## src/rtl/if_stage.sv

```systemverilog
// Instruction fetch stage: program counter, combinational instruction memory
// address, and the IF/ID pipeline register with stall, flush and redirect handling.
// Optional feature macro: IF_MISALIGN_CHECK_EN (aligns redirect targets and flags
// misaligned ones on misalign_o).
module if_stage #(
    parameter logic [31:0] RESET_PC  = 32'h0000_0000,
    parameter logic [31:0] NOP_INSTR = 32'h0000_0013
) (
    input  logic        clk_i,
    input  logic        rst_i,
    input  logic        stall_i,
    input  logic        flush_i,
    input  logic        redirect_i,
    input  logic [31:0] redirect_pc_i,
    output logic [31:0] imem_addr_o,
    input  logic [31:0] imem_instr_i,
    output logic [31:0] pc_o,
    output logic [31:0] ifid_pc_o,
    output logic [31:0] ifid_pc4_o,
    output logic [31:0] ifid_instr_o,
    output logic        ifid_valid_o,
    output logic        misalign_o
);

    logic [31:0] pc_q, pc_d;
    logic [31:0] ifid_pc_q, ifid_pc_d;
    logic [31:0] ifid_pc4_q, ifid_pc4_d;
    logic [31:0] ifid_instr_q, ifid_instr_d;
    logic        ifid_valid_q, ifid_valid_d;
    logic [31:0] pc_plus4;
    logic [31:0] redirect_tgt;

    assign pc_plus4 = pc_q + 32'd4;

`ifdef IF_MISALIGN_CHECK_EN
    logic misalign_q, misalign_d;

    // Force word alignment of the target; the flag records that we had to.
    assign redirect_tgt = {redirect_pc_i[31:2], 2'b00};
    assign misalign_d   = redirect_i && (redirect_pc_i[1:0] != 2'b00);

    // Misalign flag register: one-cycle pulse after an offending redirect.
    always_ff @(posedge clk_i) begin
        if (rst_i) begin
            misalign_q <= 1'b0;
        end else begin
            misalign_q <= misalign_d;
        end
    end

    assign misalign_o = misalign_q;
`else
    assign redirect_tgt = redirect_pc_i;
    assign misalign_o   = 1'b0;
`endif

    // Next-state selection: redirect > flush > stall > normal fetch.
    always_comb begin
        pc_d         = pc_q;
        ifid_pc_d    = ifid_pc_q;
        ifid_pc4_d   = ifid_pc4_q;
        ifid_instr_d = ifid_instr_q;
        ifid_valid_d = ifid_valid_q;
        if (redirect_i) begin
            pc_d         = redirect_tgt;
            ifid_pc_d    = 32'd0;
            ifid_pc4_d   = 32'd0;
            ifid_instr_d = NOP_INSTR;
            ifid_valid_d = 1'b0;
        end else if (flush_i) begin
            ifid_pc_d    = 32'd0;
            ifid_pc4_d   = 32'd0;
            ifid_instr_d = NOP_INSTR;
            ifid_valid_d = 1'b0;
            // A concurrent stall still freezes the PC.
            if (!stall_i) begin
                pc_d = pc_plus4;
            end
        end else if (!stall_i) begin
            pc_d         = pc_plus4;
            ifid_pc_d    = pc_q;
            ifid_pc4_d   = pc_plus4;
            ifid_instr_d = imem_instr_i;
            ifid_valid_d = 1'b1;
        end
    end

    // PC and IF/ID registers with synchronous reset to the bubble state.
    always_ff @(posedge clk_i) begin
        if (rst_i) begin
            pc_q         <= RESET_PC;
            ifid_pc_q    <= 32'd0;
            ifid_pc4_q   <= 32'd0;
            ifid_instr_q <= NOP_INSTR;
            ifid_valid_q <= 1'b0;
        end else begin
            pc_q         <= pc_d;
            ifid_pc_q    <= ifid_pc_d;
            ifid_pc4_q   <= ifid_pc4_d;
            ifid_instr_q <= ifid_instr_d;
            ifid_valid_q <= ifid_valid_d;
        end
    end

    assign pc_o         = pc_q;
    assign imem_addr_o  = pc_q;
    assign ifid_pc_o    = ifid_pc_q;
    assign ifid_pc4_o   = ifid_pc4_q;
    assign ifid_instr_o = ifid_instr_q;
    assign ifid_valid_o = ifid_valid_q;

endmodule

```

## config.mk

```make
export PLATFORM = asap7
export DESIGN_NAME = if_stage
export DESIGN_NICKNAME = d
export VERILOG_FILES = /design/src/rtl/if_stage.sv
export SDC_FILE = /design/constraint.sdc
export NUM_CORES = 1
export LEC_CHECK = 0
export ABC_AREA = 0
export BUFFER_PORTS_ARGS = -buffer_cell BUFx2_ASAP7_75t_R
export CORE_MARGIN = 1
export CORE_UTILIZATION = 52
export CORNER = TC
export DETAILED_ROUTE_END_ITERATION = 8
export PLACE_DENSITY_LB_ADDON = 0.25
export RECOVER_POWER = 25
export SYNTH_ARGS = -nofsm -noshare
export SYNTH_HDL_FRONTEND = slang
export SYNTH_SLANG_ARGS = --single-unit
```

## constraint.sdc

```tcl
# times in ps, capacitances in fF
create_clock -name clk_i -period 330 [get_ports clk_i]
set_input_delay 16.5 -clock clk_i [delete_from_list [all_inputs] [get_ports clk_i]]
set_output_delay 16.5 -clock clk_i [all_outputs]
set_load 5 [all_outputs]
```

==> reports/metrics.yaml, run 1 <==
worst_setup_path:
  criticalPathCategory: "register to register"
  path_max_fanout: 8
  worstSetupEndpointType: "register"
  arrival_ps: 399
  required_ps: 407
  startpoint_type: "register"
  ff2ff_setup_slack_ps: 7
worst_hold_path:
  min_path_type: "input pin to register"
yosys:
  synth_cell_types: 29
  syn_nets: 817
  syn_inst: 748
  seq_area_frac_synth_pct: 41.2
  synth_area_leader_cell: "DFFHQNx1"
  ys_top_cells_by_area: "DFFHQNx1 (41%), OA211x2 (9.5%), BUFx2 (7.3%)"
  ys_ff_latch: 127
  synth_top_area_share_pct: 41.2
  ys.warnings.count: 1
  synthArstFlopShare_pct: 0
  synthesis.area_um2: 89.9
  syn_avg_cell_area_um2: 0.120
  synth_ff_type: "DFFHQNx1"
route:
  vias: 8013
  dr.pass1.iters: 4
  wl_per_cell_um: 1.94
  drtAntennaViolNets: 0
  vias_per_cell: 6.71
  drt_wl_total_um: 2320
  drt_iter0_drc: 186
  drc_errors: 0
timing:
  fin_setup_tns_ps: 0
  holdWs_ps: 3.89
  fin_crit_sh_pct: 97.8
  hold_viol_final: 0
  worst_pin_slew_ps: 149
  slew_headroom_pct: 53.4
  drv_slew: 0
  clock_skew_ps: 5.03
  timing.fmax_ghz: 3.10
  finalSetupViolations: 0
  period_needed_ps: 323
  rsz0062_at_grt: "false"
clock_network:
  post_cts_resized: 0
  cts-root-buf: "BUFx4"
  clkSinkCount: 127
  cts_tree: "built"
  clk_latency_ps: 83
  cts_buffer_depth: 2
  cts_made_buffers: 17
  cts.clk_slew.worst_paths_ps: 14
  cts_max_level: 4
grt:
  grt_max_degree: 53
  grt_pass1_wl_um: 3560
  grt_overflow: 0
  track_usage_pct: 12.0
  grt_pass1_vias: 7272
power:
  power_density_nw_per_um2: 10500
  ir_drop_uv: 4090
  total_leakage_power_nw: 119
flow_run:
  cap_violations: 0
finish:
  regArea_um2: 37.0
  drive_gt1_share_pct: 57.5
  final_nets: 1154
  fillers: 897
  diodes: 0
  multiInputGateArea_um2: 40.1
  area_growth_pct: 36.9
placement:
  dp_hpwl_um: 1560
  gp_congestion: 0.562
  io_buffers: 229
floorplan:
  core_um2: 169
  die_x_um: 15.1
  start_util_pct: 53.1
  die_y_um: 15.1
  placementRows: 48
  ios: 231
  die_area_um2: 229
status:
  status: "complete, no violations"
## sequential cells by signal, indices dropped and copies added (netlist names)
name	cells
ifid_instr_o	32
ifid_pc4_o	30
ifid_pc_o	32
ifid_valid_o	1
imem_addr_o	32
## cell usage in the layout, fill, tap and decap left out
cell,netlist,layout
OR2x2,41,41
OAI21x1,9,9
BUFx4f,0,4
OR3x1,22,22
INVx5,0,1
BUFx3,1,27
AND2x2,30,30
OA211x2,73,73
AOI211x1,6,6
BUFx10,0,19
AO32x1,8,8
INVx1,139,138
OR4x1,17,17
AND3x1,14,14
AND4x1,3,3
OA21x2,39,39
BUFx2,90,380
NOR3x1,5,5
AOI221x1,2,2
AO21x1,29,29
BUFx4,0,1
DFFHQNx1,127,127
TIELOx1,1,1
XNOR2x2,4,4
OR5x1,6,6
NOR2x1,10,10
AO222x2,1,1
NAND2x1,52,52
BUFx6f,0,4
AO221x1,4,4
XOR2x2,1,1
AOI21x1,9,9
INVx3,0,2
AO22x1,4,4
BUFx24,0,4
AOI22x1,1,1
## stage by stage
step	total power, W	area, µm²	worst slack, ps	std cells	utilization [%]
after CTS	0.00129	122	6.80	1175	71.9
after global placement	0.000685	106	26.2	1016	62.6
after floorplan	0.000641	89.9	18.2	748	-
after detailed placement	0.000685	106	22.8	1016	62.6
after global routing	0.00132	123	0.631	1194	72.7
final	0.00129	123	7.42	1194	72.7
## final cells by class
class	count	share of cell area (%)
multi-input combinational	390	32.6
sequential	127	30.1
timing repair buffer	409	24.8
clock buffer	30	5.15
inverter	139	4.96
tap	96	2.27
clock inverter	2	0.142
tie	1	0.0355
## synthesized netlist by cell type, types with 2 or more instances
cell,n
AO21x1,29
NOR3x1,5
AO22x1,4
AND4x1,3
INVx1,139
AOI21x1,9
AND2x2,30
AO32x1,8
BUFx2,90
OR2x2,41
OAI21x1,9
OR4x1,17
AOI211x1,6
NAND2x1,52
AND3x1,14
AO221x1,4
OA211x2,73
NOR2x1,10
XNOR2x2,4
AOI221x1,2
OA21x2,39
OR3x1,22
DFFHQNx1,127
OR5x1,6
## final timing paths
path                                      from                             to  depth (start not counted)
setup / recovery  imem_addr_o[11]$_SDFFE_PP0P_   imem_addr_o[23]$_SDFFE_PP0P_                          7
hold / removal                imem_instr_i[14]  ifid_instr_o[14]$_SDFFE_PP0N_                          4
setup reg to reg  imem_addr_o[11]$_SDFFE_PP0P_   imem_addr_o[23]$_SDFFE_PP0P_                          7
hold reg to reg    ifid_pc4_o[10]$_SDFFE_PP0N_    ifid_pc4_o[10]$_SDFFE_PP0N_                          3
## worst max-delay path: stages, from the launching register on
cell	delay [ps]
DFFHQNx1	68
OR4x1	52
OR3x1	45
BUFx3	33
OR3x1	41
OR2x2	28
AO32x1	29
BUFx2	19
## routing by layer
metal / GRT usage, % / wire length, µm / share of wire (%)
M2: 27.2 / 825 / 36
M3: 23.0 / 1080 / 47
M4: 4.35 / 305 / 13
M5: 4.20 / 110 / 4.7
M6: 0 / 0 / 0
M7: 0 / 0 / 0
## where the power goes
part	internal (W)	switching, W	leakage [nW]	total, W
clock network	0.000401	0.000190	9.70	0.000591
registers	0.000475	0.00000996	28.2	0.000485
logic	0.0000992	0.000119	81.4	0.000218
total	0.000975	0.000319	119	0.00129
## logic make-up after synthesis
logic type,after synthesis,synth area share (%)
AOI/OAI and AO/OA,185,23.3
xor gates and xnor gates,5,0.892
other,1,0.0487
buffers and inverters,230,14.2
and+or+nand+nor,200,20.4
DFF,127,41.2
## what timing repair did
item,in CTS,in global routing
setup endpoints to repair,0,1
hold buffers,127,18
endpoints found under the hold margin,70,18
setup buffers,0,1
Power figures use the tool's default switching activity.
==> inputs of run 2 (changes only) <==
--- a/config.mk
+++ b/config.mk
@@ -13,6 +13,7 @@
 export DETAILED_ROUTE_END_ITERATION = 8
 export PLACE_DENSITY_LB_ADDON = 0.25
 export RECOVER_POWER = 25
+export SLEW_MARGIN = 30
 export SYNTH_ARGS = -nofsm -noshare
 export SYNTH_HDL_FRONTEND = slang
 export SYNTH_SLANG_ARGS = --single-unit
==> constraint.sdc (replaced) <==
# times in ps, capacitances in fF
create_clock -name clk_i -period 330 [get_ports clk_i]
set_input_delay 66 -clock clk_i [delete_from_list [all_inputs] [get_ports clk_i]]
set_output_delay 66 -clock clk_i [all_outputs]
set_load 5 [all_outputs]
==> run 2 against run 1 <==
  * Flip-flop and latch count unchanged
  * Sequential power about the same
  * Clock power decreased by 0.7%
  * Sequential share of layout area increased by 2.7 points
  * Clock skew decreased by 0.19 ps
  * Total power decreased by 2.6%
  * Routed wire length decreased by 6.7%
  * Maximum frequency decreased by 0.57%
  * Register-to-register slack got worse by 2 ps
  * Non-clock buffer count decreased by 139
  * Final area decreased by 8.3%
  * Hold slack improved by 1.1 ps
  * Critical path type unchanged
  * Largest cell class unchanged
==> reports/metrics.yaml, run 2 (synthesis gave the netlist of run 1 again) <==
status:
  status: "complete, no violations"  # unchanged
route:
  dr.pass1.iters: 4  # unchanged
  maxUsedRoutingLayer: "M5"  # unchanged
  vias: 7300  # was 8013
  wl_m2_um: 795  # was 825 µm
  drtAntennaViolNets: 0  # unchanged
  drt_iter0_drc: 182  # was 186
  wl_m4_um: 290  # was 305 µm
  drc_errors: 0  # unchanged
  drt_wl_total_um: 2170  # was 2320 µm
  dr_wl_m3_um: 971  # was 1080 µm
  wl_per_cell_um: 2.05  # was 1.94 µm
  vias_per_cell: 6.92  # was 6.71
worst_hold_path:
  min_path_type: "input pin to register"  # unchanged
  hold_end: "imem_addr_o[17]$_SDFFE_PP0P_"  # was ifid_instr_o[14]$_SDFFE_PP0N_
  hold_start: "redirect_pc_i[17]"  # was imem_instr_i[14]
  holdPathStages: 3  # was 4
power:
  ir_drop_uv: 4500  # was 4090 µV
  p_sw_w: 0.000322  # was 0.000319 W
  total_leakage_power_nw: 110  # was 119 nW
  pwr-share-seq_pct: 38.4  # was 37.5%
  power_frac_comb_pct: 15.0  # was 16.9%
  power_w: 0.00126  # was 0.00129 W
  power_density_nw_per_um2: 11200  # was 10500 nW/µm²
  power_frac_clock_pct: 46.6  # was 45.7%
  swShare_pct: 25.6  # was 24.7%
  power.internal_w: 0.000938  # was 0.000975 W
placement:
  io_buffers: 229  # unchanged
  dp_hpwl_um: 1580  # was 1560 µm
  gp_congestion: 0.558  # was 0.562
  place_ws_ps: 8.35  # was 22.8 ps
floorplan:
  die_x_um: 15.1  # unchanged
  core_um2: 169  # unchanged
  ios: 231  # unchanged
  die_y_um: 15.1  # unchanged
  die_area_um2: 229  # unchanged
  start_util_pct: 53.1  # unchanged
  placementRows: 48  # unchanged
flow_run:
  cap_violations: 0  # unchanged
finish:
  final_nets: 1015  # was 1154
  final_common_cell: "BUFx2"  # unchanged
  mostFrequentLayoutCells: "BUFx2 (234), INVx1 (138), DFFHQNx1 (127), OA211x2 (73), NAND2x1 (52)"  # was BUFx2 (380), INVx1 (138), DFFHQNx1 (127), OA211x2 (73), NAND2x1 (52)
  diodes: 0  # unchanged
  area_growth_pct: 25.6  # was 36.9%
  drive_gt1_share_pct: 51.4  # was 57.5%
  utilization_pct: 66.7  # was 72.7%
worst_setup_path:
  required_ps: 400  # was 407 ps
  rr_endpoint: "ifid_pc4_o[31]$_SDFFE_PP0N_"  # was imem_addr_o[23]$_SDFFE_PP0P_
  ff2ff_setup_slack_ps: 6  # was 7 ps
  worstSetupEndpointType: "register"  # unchanged
  arrival_ps: 394  # was 399 ps
  startpoint_type: "register"  # unchanged
  path_max_fanout: 8  # unchanged
  reg2regPathDepth: 6  # was 7
  criticalPathCategory: "register to register"  # unchanged
  timing.rr.start: "imem_addr_o[6]$_SDFFE_PP0P_"  # was imem_addr_o[11]$_SDFFE_PP0P_
clock_network:
  cts.clk_slew.worst_paths_ps: 15  # was 14 ps
  clk_latency_ps: 84  # was 83 ps
  cts_buffer_depth: 2  # unchanged
  clkSinkCount: 127  # unchanged
  cts_made_buffers: 17  # unchanged
  cts_tree: "built"  # unchanged
  hold_buffers: 0  # was 127
  cts_max_level: 4  # unchanged
  cts-root-buf: "BUFx4"  # unchanged
grt:
  track_usage_pct: 11.4  # was 12.0%
  grt_pass1_wl_um: 3340  # was 3560 µm
  grt_overflow: 0  # unchanged
  grt_max_degree: 59  # was 53
  grt_pass1_vias: 6767  # was 7272
timing:
  clock_skew_ps: 4.84  # was 5.03 ps
  worst_pin_slew_ps: 191  # was 149 ps
  period_needed_ps: 324  # was 323 ps
  timing.fmax_ghz: 3.08  # was 3.10 GHz
  fin_crit_sh_pct: 98.3  # was 97.8%
  slew_headroom_pct: 40.2  # was 53.4%
  drv_slew: 0  # unchanged
  fin_setup_tns_ps: 0  # unchanged
  finalSetupViolations: 0  # unchanged
  layout_setup_ws_ps: 5.56  # was 7.42 ps
  hold_viol_final: 0  # unchanged
## run 2: changes by cell type in the layout (fill, tap and decap cells not counted)
cell    delta
INVx5      +2
OR5x2      +1
BUFx4f     -3
BUFx3      +6
BUFx2    -146
BUFx6f     -1
OR5x1      -1
INVx3      +3
## run 2: area by class of cell
class / count / area (µm²)
Clock buffer: 25 / 5.85
Tap cell: 96 / 2.80
Multi-Input combinational cell: 390 / 40.1
Inverter: 139 / 6.11
Timing Repair Buffer: 270 / 20.4
Clock inverter: 7 / 0.598
Fill cell: 922 / 56.5
Sequential cell: 127 / 37.0
Tie cell: 1 / 0.0437
## run 2: how the worst max path moves through the flow
stage	startpoint	endpoint	slack, ps	cells past startpoint
after floorplan	imem_addr_o[3]$_SDFFE_PP0P_	imem_addr_o[22]$_SDFFE_PP0P_	18	7
after global placement	imem_addr_o[6]$_SDFFE_PP0P_	imem_addr_o[31]$_SDFFE_PP0P_	10	5
after detailed placement	imem_addr_o[6]$_SDFFE_PP0P_	imem_addr_o[31]$_SDFFE_PP0P_	8	5
after CTS	imem_addr_o[6]$_SDFFE_PP0P_	imem_addr_o[31]$_SDFFE_PP0P_	2	5
after global routing	imem_addr_o[6]$_SDFFE_PP0P_	ifid_pc4_o[31]$_SDFFE_PP0N_	-3	6
final	imem_addr_o[6]$_SDFFE_PP0P_	ifid_pc4_o[31]$_SDFFE_PP0N_	6	6
## run 2: power by group through the flow
stage,registers (W),logic [W],clock network (W)
final,0.000485,0.000189,0.000587
after global routing,0.000485,0.000197,0.000605
after detailed placement,0.000498,0.000189,0
after CTS,0.000485,0.000190,0.000590
after floorplan,0.000499,0.000142,0
after global placement,0.000498,0.000189,0
## run 2: what timing repair did
item | 4_1_cts | 5_1_grt
hold endpoints to repair | 0 | 0
endpoints found under the setup margin | 0 | 3
resized for setup | 0 | 1
setup buffers | 0 | 2
## run 2: metrics by stage
step | std cells | hold slack (ps) | instance area, µm²
after floorplan | 748 | 66.4 | 89.9
after global placement | 1021 | 66.4 | 106
after detailed placement | 1021 | 66.9 | 106
after CTS | 1053 | 3.27 | 113
after global routing | 1055 | 1.72 | 113
final | 1055 | 4.97 | 113
## run 2: critical path, stage by stage, from the launching register on
cell and delay, ps:
DFFHQNx1 53, OR5x2 77, OR5x1 67, OR4x1 54
BUFx3 26, NOR3x1 12, OR3x1 18
## run 2: per-layer routing
metal / vias up / track usage [%]
M1: 2818 / -
M2: 3791 / 25.8
M3: 565 / 21.3
M4: 126 / 4.71
M5: 0 / 4.04
M6: 0 / 0
M7: - / 0
==> inputs of run 3 (changes only) <==
--- a/config.mk
+++ b/config.mk
@@ -8,7 +8,7 @@
 export ABC_AREA = 0
 export BUFFER_PORTS_ARGS = -buffer_cell BUFx2_ASAP7_75t_R
 export CORE_MARGIN = 1
-export CORE_UTILIZATION = 52
+export CORE_UTILIZATION = 33
 export CORNER = TC
 export DETAILED_ROUTE_END_ITERATION = 8
 export PLACE_DENSITY_LB_ADDON = 0.25
==> run 3 against run 2 <==
  * Global-route usage decreased by 3.1 points
  * Flip-flop and latch count unchanged
  * Sequential share of layout area about the same
  * Count of clock-buffer cells in the layout decreased by 2
  * Via count decreased by 1.1%
  * Routed wire length increased by 11%
  * Register-to-register slack improved by 9 ps
  * Total power decreased by 4.9%
  * Non-clock buffer count decreased by 1
  * Cell count increased by 2.2%
==> reports/metrics.yaml, run 3 (synthesis gave the netlist of run 1 again) <==
worst_setup_path:
  timing.rr.start: "imem_addr_o[6]$_SDFFE_PP0P_"  # unchanged
  criticalPathCategory: "register to register"  # unchanged
  worstSetupStartpoint: "imem_addr_o[6]$_SDFFE_PP0P_"  # unchanged
  required_ps: 406  # was 400 ps
  path_max_fanout: 8  # unchanged
  worstSetupEndpointType: "register"  # unchanged
  arrival_ps: 391  # was 394 ps
  startpoint_type: "register"  # unchanged
finish:
  final_nets: 1014  # was 1015
  fillers: 1424  # was 922
  fin_cells: 1078  # was 1055
  mostFrequentLayoutCells: "BUFx2 (236), INVx1 (139), DFFHQNx1 (127), OA211x2 (73), NAND2x1 (52)"  # was BUFx2 (234), INVx1 (138), DFFHQNx1 (127), OA211x2 (73), NAND2x1 (52)
  diodes: 0  # unchanged
  fin_area_um2: 113  # about the same
  area_growth_pct: 25.5  # was 25.6%
  multiInputGateArea_um2: 40.1  # about the same
  drive_gt1_share_pct: 51.1  # was 51.4%
  regArea_um2: 37.0  # unchanged
  final_common_cell: "BUFx2"  # unchanged
clock_network:
  clk_latency_ps: 84  # about the same
  cts_max_level: 4  # unchanged
  post_cts_resized: 0  # unchanged
  cts_made_buffers: 17  # unchanged
  cts-root-buf: "BUFx4"  # unchanged
  cts_buffer_depth: 2  # unchanged
  cts_tree: "built"  # unchanged
  cts.clk_slew.worst_paths_ps: 15  # about the same
  clkSinkCount: 127  # unchanged
grt:
  grt_overflow: 0  # unchanged
  grt_pass1_vias: 6557  # was 6767
  grt_pass1_wl_um: 3590  # was 3340 µm
  grt_max_degree: 69  # was 59
  track_usage_pct: 8.30  # was 11.4%
timing:
  fin_crit_sh_pct: 95.6  # was 98.3%
  hold_viol_final: 0  # unchanged
  period_needed_ps: 315  # was 324 ps
  worst_pin_slew_ps: 296  # was 191 ps
  fin_setup_tns_ps: 0  # unchanged
  layout_setup_ws_ps: 14.6  # was 5.56 ps
  drv_slew: 0  # unchanged
  slew_headroom_pct: 7.40  # was 40.2%
  clock_skew_ps: 5.66  # was 4.84 ps
  finalSetupViolations: 0  # unchanged
  timing.fmax_ghz: 3.17  # was 3.08 GHz
  rsz0062_at_grt: "false"
route:
  vias_per_cell: 6.70  # was 6.92
  vias: 7218  # was 7300
  drc_errors: 0  # unchanged
  drt_wl_total_um: 2390  # was 2170 µm
  drtAntennaViolNets: 0  # unchanged
  dr.pass1.iters: 4  # unchanged
  drt_iter0_drc: 230  # was 182
  wl_per_cell_um: 2.22  # was 2.05 µm
placement:
  io_buffers: 229  # unchanged
  gp_congestion: 0.560  # was 0.558
  place_ws_ps: 22.7  # was 8.35 ps
  dpl-instance-area_um2: 107  # was 106 µm²
  dp_hpwl_um: 1730  # was 1580 µm
  place_inst: 1045  # was 1021
flow_run:
  cap_violations: 0  # unchanged
floorplan:
  start_util_pct: 33.7  # was 53.1%
  core_um2: 267  # was 169 µm²
  ios: 231  # unchanged
  placementRows: 60  # was 48
  die_area_um2: 342  # was 229 µm²
  die_x_um: 18.5  # was 15.1 µm
  die_y_um: 18.5  # was 15.1 µm
status:
  status: "complete, no violations"  # unchanged
power:
  ir_drop_uv: 4050  # was 4500 µV
  total_leakage_power_nw: 108  # was 110 nW
  power_density_nw_per_um2: 10600  # was 11200 nW/µm²
worst_hold_path:
  min_path_type: "input pin to register"  # unchanged
  hold_start: "redirect_pc_i[18]"  # was redirect_pc_i[17]
-- run 3: power breakdown --
group          leakage, nW  internal (W)  switching [W]
clock network         8.23      0.000319       0.000205
registers             28.2      0.000474     0.00000985
logic                 72.0     0.0000789       0.000111
-- run 3: cell type report --
| type | instances | area share (%) |
|---|---|---|
| well taps | 120 | 3.10 |
| flip-flops and latches | 127 | 32.8 |
| inverters | 139 | 5.39 |
| clock buffers | 23 | 4.29 |
| multi-input cells | 390 | 35.5 |
| clock inverters | 9 | 0.711 |
| tie cells | 1 | 0.0388 |
| repair buffers | 269 | 18.1 |
-- run 3: path summary, 6_finish.rpt --
kind | endpoint | depth (start not counted) | slack, ps
worst min register to register | ifid_pc4_o[20]$_SDFFE_PP0N_ | 2 | 68
worst min-delay path | imem_addr_o[18]$_SDFFE_PP0P_ | 3 | 7
worst max-delay path | ifid_pc4_o[26]$_SDFFE_PP0N_ | 6 | 15
worst max register to register | ifid_pc4_o[26]$_SDFFE_PP0N_ | 6 | 15
-- run 3: repair_timing --
item | CTS | global route
setup endpoints to repair | 0 | 0
hold endpoints to repair | 0 | 1
hold buffers | 0 | 1
setup buffers | 0 | 0
-- run 3: per-stage QoR --
stage | utilization [%] | hold WS [ps] | total power, W
2_1_floorplan | - | 66.4 | 0.000641
3_3_place_gp | 40.3 | 67.1 | 0.000690
3_5_place_dp | 40.3 | 67.8 | 0.000690
4_1_cts | 42.4 | 2.47 | 0.00121
5_1_grt | 42.3 | 1.67 | 0.00123
6_report | 42.3 | 6.98 | 0.00120
-- run 3: worst max-delay path, cell delays in order, from the launching register on --
cell	delay [ps]
DFFHQNx1	53
OR5x1	61
OR3x1	60
BUFx6f	33
OR3x1	33
OA211x2	40
OA21x2	26
-- run 3: per-layer routing --
| metal | routed length, µm | global-route usage [%] |
|---|---|---|
| M7 | 0 | 0 |
| M6 | 0 | 0 |
| M5 | 80 | 2.29 |
| M4 | 261 | 3.99 |
| M3 | 1000 | 14.2 |
| M2 | 1050 | 20.6 |
